### src/rtl/ipsxe_floating_point_fl2fx_pipe_v1_0.sv
// Three-stage float to signed fixed-point converter with round-to-nearest-even,
// saturation and a single global stall enable shared by all stages.
module ipsxe_floating_point_fl2fx_pipe_v1_0 #(
  parameter int FLOAT_EXP_BIT  = 8,
  parameter int FLOAT_FRAC_BIT = 24,
  parameter int FIX_INT_BIT    = 16,
  parameter int FIX_FRAC_BIT   = 16
) (
  input  logic                                    i_aclk,
  input  logic                                    i_aresetn,
  input  logic [FLOAT_EXP_BIT+FLOAT_FRAC_BIT-1:0] i_tdata,
  input  logic                                    i_tvalid,
  output logic                                    o_tready,
  output logic [FIX_INT_BIT+FIX_FRAC_BIT-1:0]     o_tdata,
  output logic                                    o_tvalid,
  input  logic                                    i_tready,
  output logic                                    o_overflow,
  output logic                                    o_invalid
);

  localparam int E      = FLOAT_EXP_BIT;
  localparam int F      = FLOAT_FRAC_BIT;
  localparam int W      = FIX_INT_BIT + FIX_FRAC_BIT;
  localparam int BIAS   = 2**(E-1) - 1;
  localparam int SH_OFS = BIAS - FIX_FRAC_BIT + F - 1;
  localparam int SH_W   = E + $clog2(W + F) + 2;
  localparam int DW     = W + F;
  localparam logic [F-1:0] HALF = {1'b1, {(F-1){1'b0}}};

  function automatic logic rnd_up(input logic [F-1:0] fld, input logic lsb);
    return (fld > HALF) || ((fld == HALF) && lsb);
  endfunction

  function automatic logic [W-1:0] sat_val(input logic neg);
    return neg ? {1'b1, {(W-1){1'b0}}} : {1'b0, {(W-1){1'b1}}};
  endfunction

  logic ce;
  logic vld_p0, vld_p1, vld_p2;

  assign ce       = ~vld_p2 | i_tready;
  assign o_tready = ce;
  assign o_tvalid = vld_p2;

  always_ff @(posedge i_aclk or negedge i_aresetn) begin
    if (!i_aresetn) begin
      vld_p0 <= 1'b0;
      vld_p1 <= 1'b0;
    end else if (ce) begin
      vld_p0 <= i_tvalid;
      vld_p1 <= vld_p0;
    end
  end

  // Stage 0: unpack, classify, compute signed alignment shift
  logic [E-1:0]           exp_in;
  logic [F-2:0]           frac_in;
  logic signed [SH_W-1:0] sh_c;

  assign exp_in  = i_tdata[E+F-2:F-1];
  assign frac_in = i_tdata[F-2:0];
  assign sh_c    = $signed({{(SH_W-E){1'b0}}, exp_in}) - $signed(SH_W'(SH_OFS));

  logic                   sign_p0, zero_p0, nan_p0, inf_p0;
  logic [F-1:0]           mant_p0;
  logic signed [SH_W-1:0] sh_p0;

  always_ff @(posedge i_aclk) begin
    if (ce) begin
      sign_p0 <= i_tdata[E+F-1];
      mant_p0 <= {|exp_in, frac_in};
      sh_p0   <= sh_c;
      zero_p0 <= (exp_in == '0);
      nan_p0  <= (&exp_in) & (|frac_in);
      inf_p0  <= (&exp_in) & ~(|frac_in);
    end
  end

  // Stage 1: barrel-shift alignment, range check, capture discarded field
  logic [DW-1:0]   shl;
  logic [2*F-1:0]  shr;
  logic [F:0]      hi;
  logic [SH_W-1:0] shu, rsh;
  logic [W:0]      mag_c;
  logic [F-1:0]    fld_c;
  logic            ovf_c;

  always_comb begin
    shl   = '0;
    shr   = '0;
    hi    = '0;
    shu   = sh_p0;
    rsh   = -shu;
    mag_c = '0;
    fld_c = '0;
    ovf_c = 1'b0;
    if (!(zero_p0 | nan_p0 | inf_p0)) begin
      if (!sh_p0[SH_W-1]) begin
        if (sh_p0 >= $signed(SH_W'(W))) begin
          ovf_c = 1'b1;
        end else begin
          shl   = DW'(mant_p0) << shu;
          hi    = shl[DW-1:W-1];
          // A magnitude of exactly 2^(W-1) is still representable when negative
          ovf_c = (hi != '0) && !(sign_p0 && (hi == (F+1)'(1)) && (shl[W-2:0] == '0));
          mag_c = shl[W:0];
        end
      end else if (rsh <= SH_W'(F)) begin
        shr   = {mant_p0, {F{1'b0}}} >> rsh;
        mag_c = (W+1)'(shr[2*F-1:F]);
        fld_c = shr[F-1:0];
      end
    end
  end

  logic [W:0]   mag_p1;
  logic [F-1:0] fld_p1;
  logic         sign_p1, ovf_p1, nan_p1, inf_p1;

  always_ff @(posedge i_aclk) begin
    if (ce) begin
      mag_p1  <= mag_c;
      fld_p1  <= fld_c;
      sign_p1 <= sign_p0;
      ovf_p1  <= ovf_c;
      nan_p1  <= nan_p0;
      inf_p1  <= inf_p0;
    end
  end

  // Stage 2: round, detect rounding-carry overflow, negate and saturate
  logic [W:0]          sum_c;
  logic                big_c, sat_c;
  logic signed [W-1:0] res_c;

  always_comb begin
    sum_c = mag_p1 + {{W{1'b0}}, rnd_up(fld_p1, mag_p1[0])};
    big_c = sum_c[W] | (sum_c[W-1] & ~(sign_p1 & (sum_c[W-2:0] == '0)));
    sat_c = ovf_p1 | inf_p1 | big_c;
    res_c = sign_p1 ? -signed'(sum_c[W-1:0]) : signed'(sum_c[W-1:0]);
    if (nan_p1) begin
      res_c = signed'(sat_val(1'b0));
    end else if (sat_c) begin
      res_c = signed'(sat_val(sign_p1));
    end
  end

  always_ff @(posedge i_aclk or negedge i_aresetn) begin
    if (!i_aresetn) begin
      vld_p2     <= 1'b0;
      o_tdata    <= '0;
      o_overflow <= 1'b0;
      o_invalid  <= 1'b0;
    end else if (ce) begin
      vld_p2     <= vld_p1;
      o_tdata    <= res_c;
      o_overflow <= sat_c & ~nan_p1;
      o_invalid  <= nan_p1;
    end
  end

endmodule

### config.mk
export PLATFORM = ihp-sg13g2
export DESIGN_NAME = ipsxe_floating_point_fl2fx_pipe_v1_0
export DESIGN_NICKNAME = d
export VERILOG_FILES = /design/src/rtl/ipsxe_floating_point_fl2fx_pipe_v1_0.sv
export SDC_FILE = /design/constraint.sdc
export NUM_CORES = 1
export LEC_CHECK = 0
export ABC_CLOCK_PERIOD_IN_PS = 2400
export BUFFER_PORTS_ARGS = -buffer_cell sg13g2_buf_2
export CAP_MARGIN = 15
export CORE_ASPECT_RATIO = 2
export CORE_UTILIZATION = 55
export DETAILED_ROUTE_END_ITERATION = 8
export PLACE_DENSITY = 0.74
export SLEW_MARGIN = 10
export SYNTH_ARGS = -nofsm -noshare
export SYNTH_HDL_FRONTEND = slang
export SYNTH_SLANG_ARGS = --single-unit
### constraint.sdc
create_clock -name i_aclk -period 2.4 [get_ports i_aclk]
set_clock_uncertainty 0.05 [all_clocks]
set_input_delay 0.48 -clock i_aclk [delete_from_list [all_inputs] [get_ports i_aclk]]
set_output_delay 0.48 -clock i_aclk [all_outputs]
set_load 0.005 [all_outputs]
Word level (Yosys, flattened, before mapping) --
Cells that the tools add are included. W data, S select, Z words.
Word-level totals: output and inout bits 36, input bits 36, logic and storage cells 69, register bits after elaboration 142
Cells by class: reductions and logical operators 15, equal/unequal tests 2, shifts and indexed selects 2, bitwise gates (word level) 17, multiplexer cells 8, $lt $le $gt $ge 3, $add $sub $neg 4
Operator list (count):
- $mux W32 | 4
- $mux W33 | 2
- $logic_not A31 Y1 | 2
- $shl A24 B16 Y56 | 1
- $shr A48 B16 Y48 | 1
- $add A33 B1 Y33 | 1
- $neg A32 Y32 | 1
- $eq A25 B1 Y1 const B | 1
- $reduce_bool A25 Y1 | 1
- $eq A24 B24 Y1 const B | 1
- $gt A24 B24 Y1 const B | 1
- $mux W24 | 1
- $reduce_or A23 Y1 | 1
- $ge A16 B7 Y1 const B | 1
- $le A16 B5 Y1 const B | 1
- $neg A16 Y16 | 1
- $sub A8 B8 Y9 const B | 1
- $logic_not A8 Y1 | 1
- $reduce_and A8 Y1 | 1
- $reduce_or A8 Y1 | 1
- $not A1 Y1 | 6
- $or A1 B1 Y1 | 6
- $and A1 B1 Y1 | 5
- $logic_and A1 B1 Y1 | 4
- other kinds (5) | 5

Depth between registers and ports, before layout --
Gate-level depths: netlist of the first run.
depth after elaboration 12, depth in mapped cells 15, depth with buffers taken out 9

Least setup slack after synthesis of the first run --
OpenSTA, ideal clock, no wires.
kind flip-flop to flip-flop, start point register sh_p0[1], end point register ovf_p1, slack 495 ps, clock period less this slack 1905 ps, path buffers 4, arrival 1732 ps, library setup time 122 ps, stages on the path, launching flop included 13, path through dfrbpq_1 > buf_1 > buf_2 > buf_1 > buf_2 > mux4_1 > a22oi_1 > nand3_1 > nor3_1 > nand4_1 > nor4_1 > and4_1 > o21ai_1
Between the ends: cells in the longest elaborated chain, start to end 7, elaborated cells on any way between the ends 10, those cells by class 1 x order compare; 1 x eq/ne; 1 x shift; 1 x mux; 6 x reduce/logical
RTL lines:
- from (decl) | line 66 | logic signed [SH_W-1:0] sh_p0;
- from (signal assigned) | line 72 | sh_p0 <= sh_c;
- $shl A24 B16 Y56 | line 102 | shl = DW'(mant_p0) << shu;
- $eq A25 B1 Y1 | line 105 | ovf_c = (hi != '0) && !(sign_p0 && (hi == (F+1)'(1)) && (shl[W-2:0] == '0));
- $logic_and A1 B1 Y1 (2 in series) | line 105
- $logic_not A1 Y1 | line 105
- $logic_and A1 B1 Y1 | line 105
- $mux W1 (*) | line 99 | if (sh_p0 >= $signed(SH_W'(W))) begin
- to (signal assigned) | line 125 | ovf_p1 <= ovf_c;
- to (decl) | line 118 | logic sign_p1, ovf_p1, nan_p1, inf_p1;
Mark *: on every way between the ends. The rest lies on a longest branch, timed or not. A chain may end at the register's enable or synchronous reset.

Worst setup path after layout of the first run --
start point register sh_p0[2], end point register ovf_p1
Same word-level chain as after synthesis.

==> run summary, run 1 <==
The logs give 55.8% for the effective utilization at floorplan and 6620 um^2 for the footprint of the flip-flops and latches. The overall power of the completed layout came out at 10.4 mW. The most used flip-flop cell after synthesis is sg13g2_dfrbpq_1. The number of buffers added on ports works out to 71. The critical path crosses 8 cells after its start point. The layout has 1844 filler cells. The fraction of final layout cells with drive strength greater than 1 was 9.35%. Setup-violating endpoint count in the final report: 0. The run gives 0 as the post-route antenna net violation count. Die span in x: 167 um.

The path category of the worst min-delay check is reg -> reg. For this run, the top clock speed supported by timing is 0.436 GHz. Summed over all layers, the global routing overflow is 0. The tools report the leakage component of the power as 872 nW. Slew of the pin with the lowest slew margin: 0.477 ns. Quantity of hold-fixing buffers added after cts: 0. The relative area change from synthesis to final layout came out at 15.6%. The worst IR drop on VDD is 0.00610 V.

The number of buffers and inverters on the critical path is 2. The number of antenna diodes in the final layout is 0. The via density per instance is 6.96. The most critical setup path has its startpoint at sh_p0[2]$_DFFE_PP_. The number of global-route vias before repair came out at 10100. After clock tree synthesis, the clock-pin slew on the worst setup and hold paths is 0.02 ns. The final weighted congestion of routability-driven global placement was 0.603.

Final routed wirelength across all metal layers: 45.8 mm. The commonest cells after synthesis are 135 x sg13g2_dfrbpq_1, 135 x sg13g2_o21ai_1, 127 x sg13g2_nand2_1, 108 x sg13g2_buf_1, 103 x sg13g2_mux2_1. On the critical path the largest part of the delay comes from buffers and inverters. Detailed-route via count: 10800. The longest clock path from root to sink contains 3 buffers.

Mean instance size in the synthesized netlist: 14.6 um^2. Sequential cells were found to cover 34.7% of the synthesized design area. The final critical-path required period was 2.29 ns; the headroom to the max-slew limit was 81.0%.

The area share of the largest cell type after synthesis was 34.7%; the die height was 298 um. The later-pin clock latency in the skew report is 0.37 ns. Max-cap violations in this run came to 0. Post-detailed-placement cell area: 20400 um^2. TritonCTS built the clock tree. The critical path capture point is ovf_p1$_SDFFCE_PP0P_. The gate count of the mapped netlist was 1302. The required arrival time at the worst endpoint was 2.60 ns; the initial detailed-routing violation count was 936.

Combined area of the multi-input logic cells: 10900 um^2. The logs give 0 for the final number of max-transition violations and 34200 um^2 for the area of the core. The run gives 0 as the final count of hold timing violations. Of all cell types, the one taking the most synthesized area is sg13g2_dfrbpq_1. For the maximum level of the CTS H-tree, the log shows 5. CTS root buffer: sg13g2_buf_8. Pin placement for this block handled 72 I/O pins. Largest net degree at the start of global routing: 17. After detailed routing, the number of remaining DRC violations is 0. STA classifies the critical path startpoint as a flip-flop. At the end of the flow, the number of nets in the layout was 1582. The number of max-fanout violations in the final report came out at 1. The initialized floorplan defines 69 standard-cell rows.

The final worst-path cycle share was 95.6%. The run gives 22000 um^2 as the post-route cell area. The floorplan step defined a die boundary enclosing 49700 um^2. The global-route wire length before repair is 69.8 mm.

The design received a total of 0 well taps at floorplan. The logic depth of the worst register-to-register path works out to 8. The run gives 1 as the total of warnings raised by yosys. The startpoint of the worst-slack reg-to-reg timing path was sh_p0[2]$_DFFE_PP_. The run gives 0 as the number of antenna violations at the first check in global routing.

Detailed placement ended at an HPWL of 38.1 mm. The worst setup path is captured at a flip-flop. Setup repair after global routing left no endpoint under its margin. The number of sinks handled by clock tree synthesis was 135.

Among all stages on the critical path, the largest delay is contributed by sg13g2_mux4_1. Synthesis instantiated 32 different standard cells from the library. After synthesis the netlist holds a flip-flop and latch count of 135. The checks that failed: fanout limit.

The run finished, with violations left. Data on the critical path arrives at its endpoint at 2.49 ns. The mapped netlist covers 19100 um^2.

By area the synthesized netlist is led by sg13g2_dfrbpq_1 35%, sg13g2_mux2_1 9.8%, sg13g2_o21ai_1 6.4%. Power spread over the standard cell area amounts to 472 nW/um^2. The endpoint identified for the worst register-to-register timing path is ovf_p1$_SDFFCE_PP0P_. In this design, the stage delay of the slowest critical-path cell is 0.40 ns. The tools report the overall global routing resource usage as 12.4%. Clock tree synthesis inserted a total of 49 buffers. For this run, the detailed router's first-pass iteration total came to 5. Along the worst path, the maximum fanout reaches 7. The run gives 0 ns as the setup TNS. The critical path is of the reg -> reg type. After detailed routing, the average wire length per cell comes to 29.5 um. Walking the worst path, the cells encountered are inv_1 > buf_1 > mux4_1 > a221oi_1 > nand4_1 > nor4_1 > and4_1 > o21ai_1. The run gives 0.11 ns as the slack of the worst reg-to-reg path.
-- cell usage in the layout, fill, tap and decap left out --
cell type	instances
sg13g2_buf_1	149
sg13g2_o21ai_1	135
sg13g2_dfrbpq_1	134
sg13g2_nand2_1	127
sg13g2_mux2_1	103
sg13g2_tiehi	98
sg13g2_nor2_1	88
sg13g2_buf_2	85
sg13g2_inv_1	77
sg13g2_a21oi_1	77
sg13g2_a22oi_1	75
sg13g2_nand3_1	39
sg13g2_nor3_1	38
sg13g2_xnor2_1	34
sg13g2_buf_8	34
sg13g2_mux4_1	28
sg13g2_and2_1	28
sg13g2_nor4_1	28
sg13g2_a221oi_1	25
sg13g2_a21o_1	21
sg13g2_nor2b_1	18
sg13g2_buf_16	16
sg13g2_nand2b_1	14
sg13g2_nand4_1	14
sg13g2_or2_1	13
sg13g2_xor2_1	10
sg13g2_and3_1	9
sg13g2_and4_1	8
sg13g2_or4_1	6
sg13g2_or3_1	6
sg13g2_nor3_2	4
sg13g2_nand3b_1	4
sg13g2_nor2_2	2
sg13g2_nor4_2	1
sg13g2_a21o_2	1
sg13g2_dfrbpq_2	1
sg13g2_buf_4	1
-- worst min-delay path by stage --
| stage | cells past startpoint | from | slack, ns | endpoint |
|---|---|---|---|---|
| final | 2 | o_overflow$_DFFE_PN0P_ | 0.23 | o_overflow$_DFFE_PN0P_ |
| after global routing | 3 | i_tdata[31] | 0.21 | sign_p0$_DFFE_PP_ |
| after CTS | 2 | i_tdata[10] | 0.20 | mant_p0[10]$_DFFE_PP_ |
| after detailed placement | 2 | o_tdata[31]$_DFFE_PN0P_ | 0.23 | o_tdata[31]$_DFFE_PN0P_ |
| after global placement | 2 | o_tdata[31]$_DFFE_PN0P_ | 0.22 | o_tdata[31]$_DFFE_PN0P_ |
| after floorplan | 2 | fld_p1[21]$_SDFFCE_PP0P_ | 0.21 | fld_p1[21]$_SDFFCE_PP0P_ |
-- metal layers --
layer | wire length (um) | up-vias | GRT usage (%)
Metal1 | - | 5165 | -
Metal3 | 14600 | 782 | 13.4
Metal5 | 49 | - | 0
Metal2 | 22900 | 4842 | 35.3
Metal4 | 8260 | 12 | 4.38
-- logic make-up (layout without fill, tap and decap cells) --
family          Yosys count  count (layout)  synth area share (%)
compound gates          334             334                  17.7
buf+inv                 210             362                  8.24
simple gates            447             447                  20.5
other cells               1              98                0.0381
mux                     131             131                  15.4
xor+xnor                 44              44                  3.35
flops                   135             135                  34.7
-- power breakdown --
group / internal, mW / total [mW] / switching, mW
Combinational: 1.57 / 3.70 / 2.13
Clock: 1.98 / 2.82 / 0.833
Sequential: 3.64 / 3.89 / 0.246
-- final cells by class --
cell class | instances | share of cell area, %
timing repair buffer | 236 | 8.58
clock buffer | 49 | 6.83
inverter | 70 | 1.73
tie | 98 | 3.23
clock inverter | 7 | 0.173
multi-input combinational | 956 | 49.4
sequential | 135 | 30.0
-- what timing repair did --
item | 4_1_cts | 5_1_grt
pin swaps | 0 | 4
setup buffers | 0 | 6
gates resized for setup | 1 | 4
setup endpoints to repair | 1 | 22
-- worst register-to-register path, stage by stage, from the launching register on --
cell             delay (ns)
sg13g2_dfrbpq_1        0.25
sg13g2_inv_1           0.31
sg13g2_buf_1           0.28
sg13g2_mux4_1          0.40
sg13g2_a221oi_1        0.27
sg13g2_nand4_1         0.19
sg13g2_nor4_1          0.16
sg13g2_and4_1          0.20
sg13g2_o21ai_1         0.06
-- per-stage QoR --
step                      std cells  hold slack (ns)  setup WS [ns]  util, %
after floorplan                1399            0.212          0.495        -
after global placement         1489            0.222        -0.0854     59.7
after detailed placement       1489            0.226        -0.0612     59.7
after CTS                      1545            0.203          0.126     64.3
after global routing           1551            0.206       0.000614     64.5
final                          1551            0.230          0.105     64.5
-- state kept, by name (all words and copies together), names as in the netlist, 9 cells and up --
signal / count
fld_p1: 24
mag_p1: 33
mant_p0: 24
o_tdata: 32
sh_p0: 9
(Power assumes the default switching activity.)
==> run 2: changes to the inputs <==
--- a/config.mk
+++ b/config.mk
@@ -5,6 +5,7 @@
 export SDC_FILE = /design/constraint.sdc
 export NUM_CORES = 1
 export LEC_CHECK = 0
+export ABC_AREA = 1
 export ABC_CLOCK_PERIOD_IN_PS = 2400
 export BUFFER_PORTS_ARGS = -buffer_cell sg13g2_buf_2
 export CAP_MARGIN = 15
==> run 2 against run 1 <==
The run ends with fanout limit, setup timing unresolved. Critical path depth is 22 higher. Clock power is 2% higher. Worst hold slack gained 0.0086 ns. Non-clock buffer count rose by 362. Final cell count rose by 42%. Register-to-register slack got worse by 1.4 ns. Synthesized cell count increased by 18%. Die area fell by 0.93%. Largest cell class unchanged.
==> run summary, run 2 <==
The wire length per cell was 24.4 um (-17%). The max-capacitance violation count was 0 (unchanged); the mean instance size in the synthesized netlist was 12.3 um^2 (-16%). The worst setup path is launched from a flip-flop. The cell area after synthesis came out at 18900 um^2 (-1.1%). The run finished, with violations left.

The total congestion overflow is 0 (unchanged), and the final count of hold timing violations is 0 (unchanged). The final worst-path cycle share was 154% (+58 points); the sequential cell area fraction in the yosys report was 35.1% (+0.38 points). Gate count of the mapped netlist: 1535 (+18%). The die height was 297 um (-0.49%); the initial detailed-routing violation count was 1181 (+26%). The cell type with the highest aggregate area in the netlist was sg13g2_dfrbpq_1. The clock edge transition at the registers on the reported setup and hold paths was 0.03 ns (about the same).

The final critical-path required period was 3.69 ns (+1.40 ns); the slew of the pin with the lowest slew margin was 0.314 ns (-0.163 ns). The cell count after placement was 1975 (+33%); the maximum net fanout on the critical path was 8 (+1). The data arrival time of the worst path was 3.90 ns (+1.41 ns). The die footprint is 49200 um^2 (-0.93%). The top cell types in the final layout, fill and taps aside, are 467 x sg13g2_buf_1, 277 x sg13g2_nand2_1, 219 x sg13g2_o21ai_1. sg13g2_nand2_1 is the most common cell in the netlist. For the effective utilization at floorplan, the log shows 56.2% (+0.40 points).

The tools report the number of buffers created by CTS as 49 (unchanged). The detailed-route via count is 13400 (+24%). The total length of routed Metal3 wires was 15.0 mm (+3.1%).

The overall global routing resource usage is 14.3% (+1.9 points). Number of sinks handled by clock tree synthesis: 135 (unchanged). Number of max-fanout violations in the final report: 1 (unchanged). The logs give 668 nW (-23%) for the leakage component of the power and 53.5 mm (+17%) for the final routed wirelength across all metal layers. The routed length on Metal4 came out at 10.1 mm (+22%). The via density per instance works out to 6.12 (-12%).

The tools report the number of unique standard cell types used by synthesis as 33 (+3.1%). The boundary pin count came out at 72 (unchanged). The tools report the post-route antenna net violation count as 0 (unchanged). More flip-flops sit in one register than any other, and that register is mag_p1. By area the synthesized netlist is led by sg13g2_dfrbpq_1 35%, sg13g2_nand2_1 11%, sg13g2_o21ai_1 11%. The cell repeated most along the worst path was sg13g2_nand3_1. The tools report the final antenna diode count as 0 (unchanged). The number of remaining DRC errors is 0 (unchanged), and the maximum level of the CTS H-tree is 5 (unchanged). The run gives 25600 um^2 (+16%) as the post-route cell area. The total of warnings raised by yosys is 1 (unchanged).

The worst IR drop on VDD came out at 0.00962 V (+58%). The logs give 0 (unchanged) for the final number of max-transition violations and 36.8 mm (-3.2%) for the half-perimeter wire length of the detailed placement result. Slowest stage cell on the critical path: sg13g2_nand4_1. Capturing element type of the critical path: a flip-flop. Global-route wire length before repair: 79.9 mm (+14%). The count of state elements after synthesis works out to 135 (unchanged). The run gives 28.4 mm (+24%) as the Metal2 routed wirelength after detailed routing. The final reports fail on fanout limit, setup timing. The area share of the largest cell type after synthesis works out to 35.1% (+0.38 points).

The root buffer cell chosen for the clock tree is sg13g2_buf_8. The number of search-and-repair iterations in the first detailed-routing pass came out at 5 (unchanged). Path category of the worst min-delay check: in -> reg. The run gives 87.5% (+6.5 points) as the headroom to the max-slew limit.

TritonCTS built the clock tree. Setup repair after global routing could not meet its margin everywhere. The final worst setup slack was -1.29 ns (-1.40 ns); the area of the core was 33600 um^2 (-1.8%). The die span in x was 166 um (-0.44%); the power per cell area was 468 nW/um^2 (-0.96%).

The critical path's largest stage delay was 0.26 ns (-0.14 ns). By count the netlist is led by 297 x sg13g2_nand2_1, 219 x sg13g2_o21ai_1, 202 x sg13g2_nor2_1, 158 x sg13g2_inv_1, 135 x sg13g2_dfrbpq_1. Number of global-route vias before repair: 11800 (+17%).

The number of buffers added on ports is 71 (unchanged), and the worst setup slack after placement is -0.842 ns (-0.780 ns). The maximum root-to-sink buffer count was 3 (unchanged). The final weighted congestion of routability-driven global placement is 0.552 (-8.4%). Leaving out fill and tap cells, the most frequent cell in the layout is sg13g2_buf_1. The type of the worst setup path is reg -> reg.

The required arrival time at the worst endpoint came out at 2.60 ns (about the same). For the number of nets in the layout, the log shows 2225 (+41%). The largest net degree at the start of global routing was 17 (unchanged).

The quantity of hold-fixing buffers added after cts was 0 (unchanged); the number of cell rows was 68 (-1.4%). Commonest register cell after synthesis: sg13g2_dfrbpq_1. From synthesis to final layout, the design area changed by 36.0%. The largest registers in the layout are mag_p1 (33), o_tdata (32).

The number of antenna violations at the first check in global routing was 0 (unchanged). The tools report the tap cell count as 0 (unchanged). The post-detailed-placement cell area is 22300 um^2 (+9.2%). The logs give 2195 (+42%) for the number of standard cells in the layout, taps in and fillers out and 33 (+33) for the setup-violating endpoint count in the final report. Flip-flop count of the largest register after layout: 33 (unchanged). The tools report the maximum achievable frequency as 0.271 GHz (-38%).

The fraction of final layout cells with drive strength greater than 1 is 16.1% (+6.7 points), and the later-pin clock latency in the skew report is 0.38 ns (about the same).
[run 2: final cells by class]
class                   count  area [um^2]
multi-input cells        1149        10900
fillers                  1548         7910
flip-flops and latches    135         6630
repair buffers            598         4970
clock buffers              50         1510
inverters                 158          885
tie cells                  98          711
clock inverters             7         38.1
[run 2: worst paths after layout]
check                           cells past startpoint  slack [ns]                       to                     start
worst min register to register                      2        0.24     o_tvalid$_DFFE_PN0P_        vld_p1$_DFFE_PN0P_
min in group asynchronous                           1        0.25    o_invalid$_DFFE_PN0P_                 i_aresetn
max in group asynchronous                           3        1.55  o_tdata[14]$_DFFE_PN0P_                 i_aresetn
worst max-delay path                               30       -1.29   o_tdata[1]$_DFFE_PN0P_  fld_p1[10]$_SDFFCE_PP0P_
worst min-delay path                                3        0.24     mant_p0[3]$_DFFE_PP_                i_tdata[3]
worst max register to register                     30       -1.29   o_tdata[1]$_DFFE_PN0P_  fld_p1[10]$_SDFFCE_PP0P_
[run 2: critical path: cells and delay by family, from the launching register on]
| family | cells | cell delay (ns) |
|---|---|---|
| AO/OA/AOI/OAI | 1 | 0.08 |
| XOR/XNOR | 1 | 0.15 |
| buffers and inverters | 3 | 0.34 |
| flip-flops | 1 | 0.19 |
| AND/OR/NAND/NOR | 25 | 2.74 |
[run 2: power by group]
group          total [mW]  switching, mW  internal, mW
Combinational        5.27           3.01          2.26
Clock                2.87          0.885          1.99
Sequential           3.85          0.187          3.67
[run 2: through the flow]
stage	hold slack, ns	power [mW]	utilization (%)	setup TNS, ns
global route	0.205	12.6	76.4	-46.72
detailed placement	0.234	7.82	66.4	-26.54
floorplan	0.216	6.36	-	-23.37
finish	0.239	12.0	76.4	-41.26
CTS	0.214	11.3	74.6	-21.93
global placement	0.229	7.71	66.4	-22.25
[run 2: what timing repair did]
| item | in CTS | in global routing |
|---|---|---|
| pin swaps | 22 | 61 |
| setup buffers | 137 | 43 |
| endpoints found under the setup margin | 34 | 81 |
| resized for setup | 34 | 97 |
[run 2: routing by layer]
metal | GRT usage, % | vias to the layer above | part of all wire [%]
Metal1 | - | 6365 | -
Metal2 | 43.4 | 6028 | 53
Metal3 | 13.5 | 1040 | 28
Metal4 | 4.75 | 10 | 19
Metal5 | 0 | - | 0.011
[run 2: cells by family (layout without fill, tap and decap cells)]
kind of cell / after synthesis / after routing / share of synthesized area [%]
and+or+nand+nor: 680 / 680 / 29.0
AOI/OAI and AO/OA: 385 / 385 / 20.0
buffers and inverters: 250 / 813 / 8.67
DFF: 135 / 135 / 35.1
xor gates and xnor gates: 49 / 49 / 3.77
muxes: 35 / 35 / 3.37
other: 1 / 98 / 0.0385
